<file path="config.mk">
export PLATFORM = asap7
export DESIGN_NAME = bcd_time_counter
export DESIGN_NICKNAME = d
export VERILOG_FILES = /design/src/rtl/bcd_time_counter.sv
export SDC_FILE = /design/constraint.sdc
export NUM_CORES = 1
export LEC_CHECK = 0
export ABC_CLOCK_PERIOD_IN_PS = 200
export BUFFER_PORTS_ARGS = -buffer_cell BUFx2_ASAP7_75t_R
export CORE_ASPECT_RATIO = 1.4
export CORE_MARGIN = 2
export CORE_UTILIZATION = 54
export CORNER = BC
export DETAILED_ROUTE_END_ITERATION = 6
export MAX_ROUTING_LAYER = M5
export PLACE_DENSITY = 0.93
export SYNTH_ARGS = -nofsm -noshare
export SYNTH_HDL_FRONTEND = slang
export SYNTH_SLANG_ARGS = --single-unit
</file>
<file path="constraint.sdc">
# times in ps, capacitances in fF
create_clock -name clk -period 200 [get_ports clk]
set_input_delay 30 -clock clk [delete_from_list [all_inputs] [get_ports clk]]
set_output_delay 30 -clock clk [all_outputs]
set_load 1 [all_outputs]
</file>
<file path="src/rtl/bcd_time_counter.sv">
// BCD HH:MM:SS time-of-day counter with prescaled tick, validated load and carry pulses.
// Optional alarm comparator is enabled by defining BCD_TIME_COUNTER_ALARM_EN.
module bcd_time_counter #(
    parameter int unsigned FORMAT_24H = 1,
    parameter int unsigned TICK_DIV   = 1,
    parameter logic [23:0] INIT_TIME  = 24'h000000
) (
    input  logic        clk,
    input  logic        rst_n,
    input  logic        tick,
    input  logic        run,
    input  logic        load,
    input  logic [23:0] load_time,
    input  logic        load_pm,
`ifdef BCD_TIME_COUNTER_ALARM_EN
    input  logic [23:0] alarm_time,
    input  logic        alarm_pm,
    input  logic        alarm_arm,
    input  logic        alarm_ack,
    output logic        alarm,
`endif
    output logic [23:0] time_bcd,
    output logic        pm,
    output logic        sec_pulse,
    output logic        day_pulse,
    output logic        load_err
);

    localparam int          PW       = (TICK_DIV > 1) ? $clog2(TICK_DIV) : 1;
    localparam logic [PW-1:0] PRE_LAST = PW'(TICK_DIV - 1);
    localparam bit          MODE_24  = (FORMAT_24H != 0);
    // A 12-hour clock has no hour 00; it is shown as 12.
    localparam logic [23:0] INIT_MAPPED = (!MODE_24 && INIT_TIME[23:16] == 8'h00) ?
                                          {8'h12, INIT_TIME[15:0]} : INIT_TIME;

    logic [PW-1:0] pre_r;
    logic [23:0]   next_time_s;
    logic [7:0]    hours_s;
    logic          next_pm_s;
    logic          day_wrap_s;

    function automatic logic time_valid(input logic [23:0] t, input logic mode24);
        logic ok;
        ok = 1'b1;
        for (int i = 0; i < 6; i++) begin
            if (t[i*4 +: 4] > 4'd9) ok = 1'b0;
        end
        if (t[7:4] > 4'd5 || t[15:12] > 4'd5) ok = 1'b0;
        // With every digit already <= 9, packed BCD orders like binary.
        if (mode24) begin
            if (t[23:16] > 8'h23) ok = 1'b0;
        end else begin
            if (t[23:16] == 8'h00 || t[23:16] > 8'h12) ok = 1'b0;
        end
        return ok;
    endfunction

    // Time one second ahead of the current value, with digit carry chain and hour wrap
    always_comb begin
        next_time_s = time_bcd;
        next_pm_s   = pm;
        day_wrap_s  = 1'b0;
        hours_s     = time_bcd[23:16];
        if (time_bcd[3:0] != 4'd9) begin
            next_time_s[3:0] = time_bcd[3:0] + 4'd1;
        end else begin
            next_time_s[3:0] = 4'd0;
            if (time_bcd[7:4] != 4'd5) begin
                next_time_s[7:4] = time_bcd[7:4] + 4'd1;
            end else begin
                next_time_s[7:4] = 4'd0;
                if (time_bcd[11:8] != 4'd9) begin
                    next_time_s[11:8] = time_bcd[11:8] + 4'd1;
                end else begin
                    next_time_s[11:8] = 4'd0;
                    if (time_bcd[15:12] != 4'd5) begin
                        next_time_s[15:12] = time_bcd[15:12] + 4'd1;
                    end else begin
                        next_time_s[15:12] = 4'd0;
                        if (MODE_24) begin
                            if (hours_s == 8'h23) begin
                                hours_s    = 8'h00;
                                day_wrap_s = 1'b1;
                            end else if (hours_s[3:0] == 4'd9) begin
                                hours_s = {hours_s[7:4] + 4'd1, 4'd0};
                            end else begin
                                hours_s = {hours_s[7:4], hours_s[3:0] + 4'd1};
                            end
                        end else begin
                            if (hours_s == 8'h12) begin
                                hours_s = 8'h01;
                            end else if (hours_s == 8'h11) begin
                                // Noon or midnight: the day ends only leaving PM.
                                hours_s    = 8'h12;
                                next_pm_s  = ~pm;
                                day_wrap_s = pm;
                            end else if (hours_s[3:0] == 4'd9) begin
                                hours_s = 8'h10;
                            end else begin
                                hours_s = {hours_s[7:4], hours_s[3:0] + 4'd1};
                            end
                        end
                        next_time_s[23:16] = hours_s;
                    end
                end
            end
        end
    end

    // Time, prescaler and pulse registers: reset > load > count
    always_ff @(posedge clk) begin
        if (!rst_n) begin
            time_bcd  <= INIT_MAPPED;
            pm        <= 1'b0;
            pre_r     <= '0;
            sec_pulse <= 1'b0;
            day_pulse <= 1'b0;
            load_err  <= 1'b0;
        end else begin
            sec_pulse <= 1'b0;
            day_pulse <= 1'b0;
            load_err  <= 1'b0;
            if (load) begin
                if (time_valid(load_time, MODE_24)) begin
                    time_bcd <= load_time;
                    pm       <= MODE_24 ? 1'b0 : load_pm;
                    pre_r    <= '0;
                end else begin
                    load_err <= 1'b1;
                end
            end else if (run && tick) begin
                if (pre_r == PRE_LAST) begin
                    pre_r     <= '0;
                    time_bcd  <= next_time_s;
                    pm        <= next_pm_s;
                    sec_pulse <= 1'b1;
                    day_pulse <= day_wrap_s;
                end else begin
                    pre_r <= pre_r + PW'(1);
                end
            end else begin
                pre_r <= pre_r;
            end
        end
    end

`ifdef BCD_TIME_COUNTER_ALARM_EN
    // Alarm latches the cycle after a matching second boundary; set beats ack
    always_ff @(posedge clk) begin
        if (!rst_n) begin
            alarm <= 1'b0;
        end else if (sec_pulse && alarm_arm && time_bcd == alarm_time &&
                     (MODE_24 || pm == alarm_pm)) begin
            alarm <= 1'b1;
        end else if (alarm_ack) begin
            alarm <= 1'b0;
        end else begin
            alarm <= alarm;
        end
    end
`endif

endmodule

</file>
==> results of run 1 <==
==> state kept, by name, indices dropped and copies added (netlist names) <==
signal,flops
day_pulse,1
load_err,1
sec_pulse,1
time_bcd,24
==> final cells by class <==
| type | count | area share (%) |
|---|---|---|
| Clock buffer | 4 | 0.814 |
| Inverter | 31 | 3.99 |
| Multi-Input combinational cell | 171 | 52.6 |
| Sequential cell | 27 | 22.0 |
| Tap cell | 62 | 5.05 |
| Tie cell | 1 | 0.122 |
| Timing Repair Buffer | 71 | 15.4 |
==> layout by cell type, fill, tap and decap left out, types with 4 or more instances in the layout <==
cell and instances:
BUFx2 59, INVx1 28, DFFHQNx1 27, AO21x1 21, OA211x2 16, OA21x2 14
BUFx3 14, OR4x1 13, AND3x1 11, NAND2x1 11, OR3x1 11, AND4x1 10
AND2x2 8, AOI211x1 6, OAI21x1 6, NOR2x1 6, AO32x1 5, AO22x1 4
XNOR2x2 4, AOI21x1 4
==> worst max-delay path by stage <==
stage                      start           end  slack, ps  cells past startpoint
finish               time_bcd[6]   time_bcd[8]         11                      5
global route         time_bcd[6]   time_bcd[8]          8                      5
CTS                  time_bcd[6]   time_bcd[8]         13                      5
detailed placement  load_time[7]  time_bcd[21]          2                      6
global placement    load_time[7]  time_bcd[22]          4                      6
floorplan            time_bcd[0]   time_bcd[8]         13                      6
==> routing by layer <==
| metal | global-route usage (%) | vias to the layer above | part of all wire, % |
|---|---|---|---|
| M4 | 2.00 | 29 | 9.9 |
| M1 | - | 1025 | - |
| M3 | 13.8 | 167 | 50 |
| M7 | - | - | 0 |
| M2 | 13.3 | 1385 | 35 |
| M5 | 2.67 | 0 | 5.1 |
| M6 | - | 0 | 0 |
==> power by group <==
part / internal (mW) / leakage, nW / total, mW / switching [mW]
clock network: 0.0270 / 0.174 / 0.0893 / 0.0623
registers: 0.205 / 4.44 / 0.207 / 0.00184
logic: 0.0340 / 18.4 / 0.0744 / 0.0403
total: 0.266 / 23.0 / 0.371 / 0.104
==> critical path, delay by kind of cell (launching register included) <==
kind            cells  cell delay (ps)
compound gates      3               80
flops               1               53
buf+inv             1               17
simple gates        1               32
==> logic make-up after synthesis <==
group                  after synthesis  synth area share (%)
buffers and inverters               48                  10.0
flip-flops                          27                  26.5
AO/OA/AOI/OAI                       87                  34.9
XOR/XNOR                             7                  3.78
AND/OR/NAND/NOR                     77                  24.7
other                                1                 0.147
==> results.cfg, run 1 <==
[hold_path]
hp-class = in2reg
holdPathStages = 4
min_to = time_bcd[14]
hp-start = load_time[14]

[global_routing]
grt_usage_pct = 8.56
grt_pass1_wl_um = 1150
grt_pass1_vias = 2446
grt_max_degree = 37
gr-total-overflow = 0

[worst_setup_path]
cpMostUsedCell = OA211x2
reg2reg_depth = 5
critical_path_required_ps = 233
critPathKind = reg2reg
r2r-end = time_bcd[8]
start_kind = register
critPathArrivalTime_ps = 223
critPathSlowestCell = DFFHQNx1
reg2reg_slack_ps = 11
critPathMaxFanout = 10
cp-end-kind = register
reg2reg_from = time_bcd[6]
cp_slowest_stage_delay_ps = 53
path_cells = INVx1, AND4x1, AO21x1, OA211x2, OA211x2

[final_layout]
n_antenna_cell = 0
fin_util_pct = 68.9
nets = 336
design_area_um2 = 35.8
layout-drive-gt1-share_pct = 43.3
final_cells = 367
area_growth_pct = 20.4
seq_area_um2 = 7.87
multi_input_area_um2 = 18.8
fill_cells = 293

[detailed_routing]
drt-m2-wl_um = 256
drt_first_pass_iters = 3
vias = 2606
wl_m3_um = 360
drt_iter0_drc = 57
via_per_inst = 7.10
drc = 0
wl_m4_um = 72
routed_wl_um = 726
wire_per_inst_um = 1.98
ant_nets = 0

[placed_design]
dp_hpwl_um = 578
dpl_cell_area_um2 = 35.5
dp_cells = 363
gp_congestion = 0.596
dp_slack_ps = 1.60
port_buffers = 55

[logic_synthesis]
synth_top_cell_by_area = DFFHQNx1
yosysUniqueCellTypes = 37
synthTopCellsByCount = INVx1, DFFHQNx1, AO21x1, OA211x2, OA21x2
seq_area_frac_synth_pct = 26.5
ys_ff_latch = 27
ys.flop_type = DFFHQNx1
yosys-top-cells-area = DFFHQNx1, OA211x2, AO21x1
synthesis.area_um2 = 29.7
syn-num-nets = 277
synth_area_per_cell_um2 = 0.120
yosysMostFrequentCell = INVx1
synthCells = 247
synth.top_cell.area_share_pct = 26.5
synth_warnings = 1
synthArstFlopShare_pct = 0

[floorplanning]
die_w_um = 10.3
start_util_pct = 57.2
dieArea_um2 = 131
core_um2 = 52.0
fp-row-count = 31
ios = 58
die_height_um = 12.8

[power]
cellPowerDensity_nw_per_um2 = 10400
power_mw = 0.371
vdd_drop_max_mv = 2.87
leakagePower_nw = 23.0

[clock_tree]
cts-root-buf = BUFx2
cts_setup_buffers = 0
clk_pin_slew_ps = 35
cts_tree = done
cts-resized-gates = 0
cts_max_path_buffers = 2
clock_sinks = 27
clock_latency_ps = 39
ctsHoldBuffers = 0
h-tree-depth = 1
cts_inserted_buffers = 3

[sta]
fmax_mhz = 5280
worst_pin_slew_ps = 74.1
holdWs_ps = 15.8
finalCritPeriodShare_pct = 94.7
maxSlewViolCount = 0
setup_viol = 0
hold_viol = 0
rsz0062_at_grt = false
fin_tns_setup_ps = 0
relSlewSlack_pct = 76.9
skew_ps = 4.29
period_minus_slack_ps = 189
fin_ws_ps = 10.7

[status]
status = completed

[flow_run]
cap_violations = 0
Power figures use the tool's default switching activity.
==> inputs of run 2 (changes only) <==
Settings changed: CORE_ASPECT_RATIO 1.4 to 2.
==> run 2 against run 1 <==
Setup slack better by 3.3 ps. Critical path depth unchanged. Die area up 2.1%. Global-route usage up 0.17 points. Worst hold slack worse by 0.93 ps. Register-to-register slack better by 3 ps. Clock-buffer cell count unchanged. First-iteration DRC count down 14%. Critical path type unchanged. Largest power group unchanged.
==> results.cfg, run 2 (synthesized netlist as in run 1, its figures left out) <==
[status]
status = completed

[floorplanning]
start_util_pct = 55.9
ios = 58
core_um2 = 53.2
die_w_um = 9.25
die_height_um = 14.5
fp-row-count = 38
dieArea_um2 = 134

[power]
leakagePower_nw = 23.3
cellPowerDensity_nw_per_um2 = 10300
vdd_drop_max_mv = 8.06

[hold_path]
hp-class = in2reg
hp-start = load_time[10]
holdPathStages = 4
min_to = time_bcd[10]

[clock_tree]
clock_sinks = 27
cts-resized-gates = 0
cts_inserted_buffers = 3
clock_latency_ps = 40
cts_tree = done
h-tree-depth = 1
ctsHoldBuffers = 0
clk_pin_slew_ps = 36
cts_max_path_buffers = 2
cts-root-buf = BUFx2
cts_setup_buffers = 0

[final_layout]
nets = 340
n_antenna_cell = 0
largest_reg_flops = 24
area_growth_pct = 22.8
fin_util_pct = 68.6
seq_area_um2 = 7.87
design_area_um2 = 36.5
final_cell_mix = BUFx2, INVx1, DFFHQNx1
largest_register = time_bcd
multi_input_area_um2 = 18.8
layout-drive-gt1-share_pct = 44.0
fill_cells = 325
layout_commonest_cell = BUFx2

[worst_setup_path]
critical_path_required_ps = 235
r2r-end = time_bcd[8]
start_kind = register
reg2reg_depth = 5
cp-end-kind = register
critPathMaxFanout = 10
critPathArrivalTime_ps = 221
reg2reg_slack_ps = 14
reg2reg_from = time_bcd[4]
critPathKind = reg2reg

[placed_design]
dpl_cell_area_um2 = 36.2
dp_slack_ps = 3.74
dp_hpwl_um = 635
port_buffers = 55
gp_congestion = 0.603

[sta]
period_minus_slack_ps = 186
hold_viol = 0
fin_ws_ps = 14.0
skew_ps = 4.93
fin_tns_setup_ps = 0
relSlewSlack_pct = 79.8
fmax_mhz = 5380
worst_pin_slew_ps = 64.6
setup_viol = 0
finalCritPeriodShare_pct = 93.0
rsz0062_at_grt = false
maxSlewViolCount = 0

[detailed_routing]
drt_first_pass_iters = 4
via_per_inst = 6.82
drc = 0
drt-m2-wl_um = 234
wl_m3_um = 420
ant_nets = 0
topRoutingLayerUsed = M5
wire_per_inst_um = 1.99
wl_m4_um = 69
routed_wl_um = 767
drt_iter0_drc = 49
vias = 2627

[global_routing]
grt_pass1_wl_um = 1200
grt_pass1_vias = 2599
grt_usage_pct = 8.73
grt_max_degree = 31
gr-total-overflow = 0

[flow_run]
cap_violations = 0
[run 2: cell count changes in the layout (fill, tap and decap cells not counted), sizes merged]
| cell | previous run | this run |
|---|---|---|
| BUF | 75 | 79 |
[run 2: layer usage]
layer / vias to the layer above / GRT usage [%]
M1: 1033 / -
M5: 0 / 2.63
M7: - / -
M6: 0 / -
M2: 1416 / 11.5
M3: 143 / 15.6
M4: 35 / 2.48
[run 2: critical path, cell delays in order (launching register included)]
cell	delay [ps]
DFFHQNx1	52
INVx1	17
AND4x1	28
AO21x1	35
OA211x2	27
OA211x2	18
[run 2: layout make-up]
cell class / instances / share of cell area (%)
Tap cell: 76 / 6.07
Multi-Input combinational cell: 171 / 51.6
Inverter: 31 / 3.91
Timing Repair Buffer: 75 / 15.9
Sequential cell: 27 / 21.6
Tie cell: 1 / 0.120
Clock buffer: 4 / 0.799
[run 2: stage by stage]
step / hold slack [ps] / total power [mW] / std cells
floorplan: 43.5 / 0.266 / 247
global placement: 54.8 / 0.290 / 381
detailed placement: 55.3 / 0.291 / 381
CTS: 14.9 / 0.374 / 385
global route: 15.3 / 0.383 / 385
finish: 14.9 / 0.376 / 385
[run 2: worst max-delay path by stage]
stage                         endpoint  slack [ps]           from  cells past startpoint
after floorplan            time_bcd[8]          13    time_bcd[0]                      6
after global placement    time_bcd[21]           4  load_time[18]                      6
after detailed placement  time_bcd[21]           4  load_time[18]                      6
after CTS                  time_bcd[8]          16    time_bcd[3]                      5
after global routing       time_bcd[8]           9    time_bcd[4]                      5
final                      time_bcd[8]          14    time_bcd[4]                      5
[run 2: report_power, final]
group          internal (mW)  switching (mW)  leakage [nW]  total, mW
Combinational         0.0351          0.0412          18.7     0.0763
Sequential             0.206         0.00173          4.44      0.207
Clock                 0.0270          0.0654         0.174     0.0924
==> inputs of run 3 (changes only) <==
Settings changed: ABC_CLOCK_PERIOD_IN_PS 200 to 195, BUFFER_PORTS_ARGS -buffer_cell BUFx2_ASAP7_75t_R to -buffer_cell BUFx4_ASAP7_75t_R.
Clock period 200 ps to 195 ps, I/O delays scaled along.
==> run 3 against run 2 <==
Design area rose by 6.7%. Clock skew fell by 1.2 ps. Highest routed layer unchanged. Largest cell class unchanged. Setup slack got worse by 5.8 ps. Sequential share of layout area fell by 1.4 points.
==> results.cfg, run 3 (synthesized netlist as in run 1, its figures left out) <==
[hold_path]
min_to = time_bcd[14]
hp-start = load_time[14]
holdPathStages = 4
hp-class = in2reg

[worst_setup_path]
critical_path_required_ps = 226
critPathKind = reg2reg
cpMostUsedCell = OA211x2
critPathMaxFanout = 10
critPathArrivalTime_ps = 218
critPathTopFamily = compound AO/OA/AOI/OAI gates
reg2reg_slack_ps = 8
path_cells = INVx1, AND4x1, AO21x1, OA211x2, OA211x2
cp-end-kind = register
critPathBufInv = 1
reg2reg_from = time_bcd[3]
cp_slowest_stage_delay_ps = 46
start_kind = register
r2r-end = time_bcd[8]
reg2reg_depth = 5
critPathSlowestCell = DFFHQNx1

[final_layout]
fill_cells = 280
design_area_um2 = 39.0
seq_area_um2 = 7.87
final_cell_mix = BUFx4, INVx1, DFFHQNx1, BUFx3, AO21x1
largest_register = time_bcd
area_growth_pct = 31.0
fin_util_pct = 73.2
largest_reg_flops = 24
nets = 349
multi_input_area_um2 = 18.8
n_antenna_cell = 0
final_cells = 394
layout_commonest_cell = BUFx4
layout-drive-gt1-share_pct = 45.6

[detailed_routing]
drc = 0
via_per_inst = 6.76
drt_first_pass_iters = 2
wire_per_inst_um = 1.99
drt_iter0_drc = 64
ant_nets = 0
vias = 2665
routed_wl_um = 785

[sta]
hold_viol = 0
setup_viol = 0
rsz0062_at_grt = false
fmax_mhz = 5350
relSlewSlack_pct = 79.5
skew_ps = 3.77
finalCritPeriodShare_pct = 95.8
maxSlewViolCount = 0
worst_pin_slew_ps = 65.5
period_minus_slack_ps = 187

[placed_design]
port_buffers = 55
dp_hpwl_um = 648
gp_congestion = 0.584
dp_cells = 390
dpl_cell_area_um2 = 38.7

[clock_tree]
cts_tree = done
clock_sinks = 27
cts_inserted_buffers = 3
cts-resized-gates = 0
clock_latency_ps = 39
clk_pin_slew_ps = 35
cts-root-buf = BUFx2
ctsHoldBuffers = 0
h-tree-depth = 1
cts_max_path_buffers = 2
cts_setup_buffers = 0

[power]
cellPowerDensity_nw_per_um2 = 10200
leakagePower_nw = 26.4
vdd_drop_max_mv = 5.52

[flow_run]
cap_violations = 0

[floorplanning]
die_w_um = 9.25
start_util_pct = 55.9
die_height_um = 14.5
fp-row-count = 38
ios = 58
dieArea_um2 = 134
core_um2 = 53.2

[global_routing]
gr-total-overflow = 0
grt_pass1_vias = 2652
grt_usage_pct = 9.13
grt_max_degree = 31
grt_pass1_wl_um = 1240

[status]
status = completed
[run 3: worst register-to-register path, stage by stage (launching register included)]
cell,delay (ps)
DFFHQNx1,46
INVx1,14
AND4x1,36
AO21x1,36
OA211x2,28
OA211x2,18
[run 3: power by group]
group          switching [mW]  leakage, nW  internal, mW
Sequential            0.00175         4.44         0.211
Combinational          0.0430         21.7        0.0474
Clock                  0.0666        0.174        0.0277
Total                   0.111         26.4         0.286
[run 3: worst max-delay path by stage]
stage / from / to / cells after the start
3_5_place_dp: load_time[15] / time_bcd[21] / 6
4_1_cts: time_bcd[3] / time_bcd[8] / 5
2_1_floorplan: time_bcd[0] / time_bcd[8] / 6
3_3_place_gp: load_time[15] / time_bcd[21] / 6
5_1_grt: time_bcd[3] / time_bcd[8] / 5
6_report: time_bcd[3] / time_bcd[8] / 5
[run 3: metal layers]
| layer | vias up | wire length, um | global-route usage [%] |
|---|---|---|---|
| M7 | - | 0 | - |
| M6 | 0 | 0 | - |
| M5 | 0 | 35 | 2.57 |
| M4 | 35 | 58 | 2.03 |
| M3 | 158 | 443 | 16.5 |
| M2 | 1421 | 247 | 12.5 |
| M1 | 1051 | - | - |
[run 3: per-stage QoR]
| step | hold WS (ps) | total power, mW | setup slack, ps | setup TNS, ps |
|---|---|---|---|---|
| 2_1_floorplan | 42.7 | 0.273 | 7.94 | 0 |
| 3_3_place_gp | 54.4 | 0.310 | -3.68 | -11.2 |
| 3_5_place_dp | 55.0 | 0.311 | -4.75 | -18.9 |
| 4_1_cts | 19.0 | 0.396 | 9.74 | 0 |
| 5_1_grt | 18.8 | 0.405 | 2.44 | 0 |
| 6_report | 19.8 | 0.397 | 8.20 | 0 |
[run 3: final cells by class]
| class | instances | share of cell area [%] |
|---|---|---|
| inverters | 31 | 3.67 |
| tie cells | 1 | 0.112 |
| flip-flops and latches | 27 | 20.2 |
| multi-input cells | 171 | 48.4 |
| well taps | 76 | 5.69 |
| repair buffers | 84 | 21.2 |
| clock buffers | 4 | 0.749 |
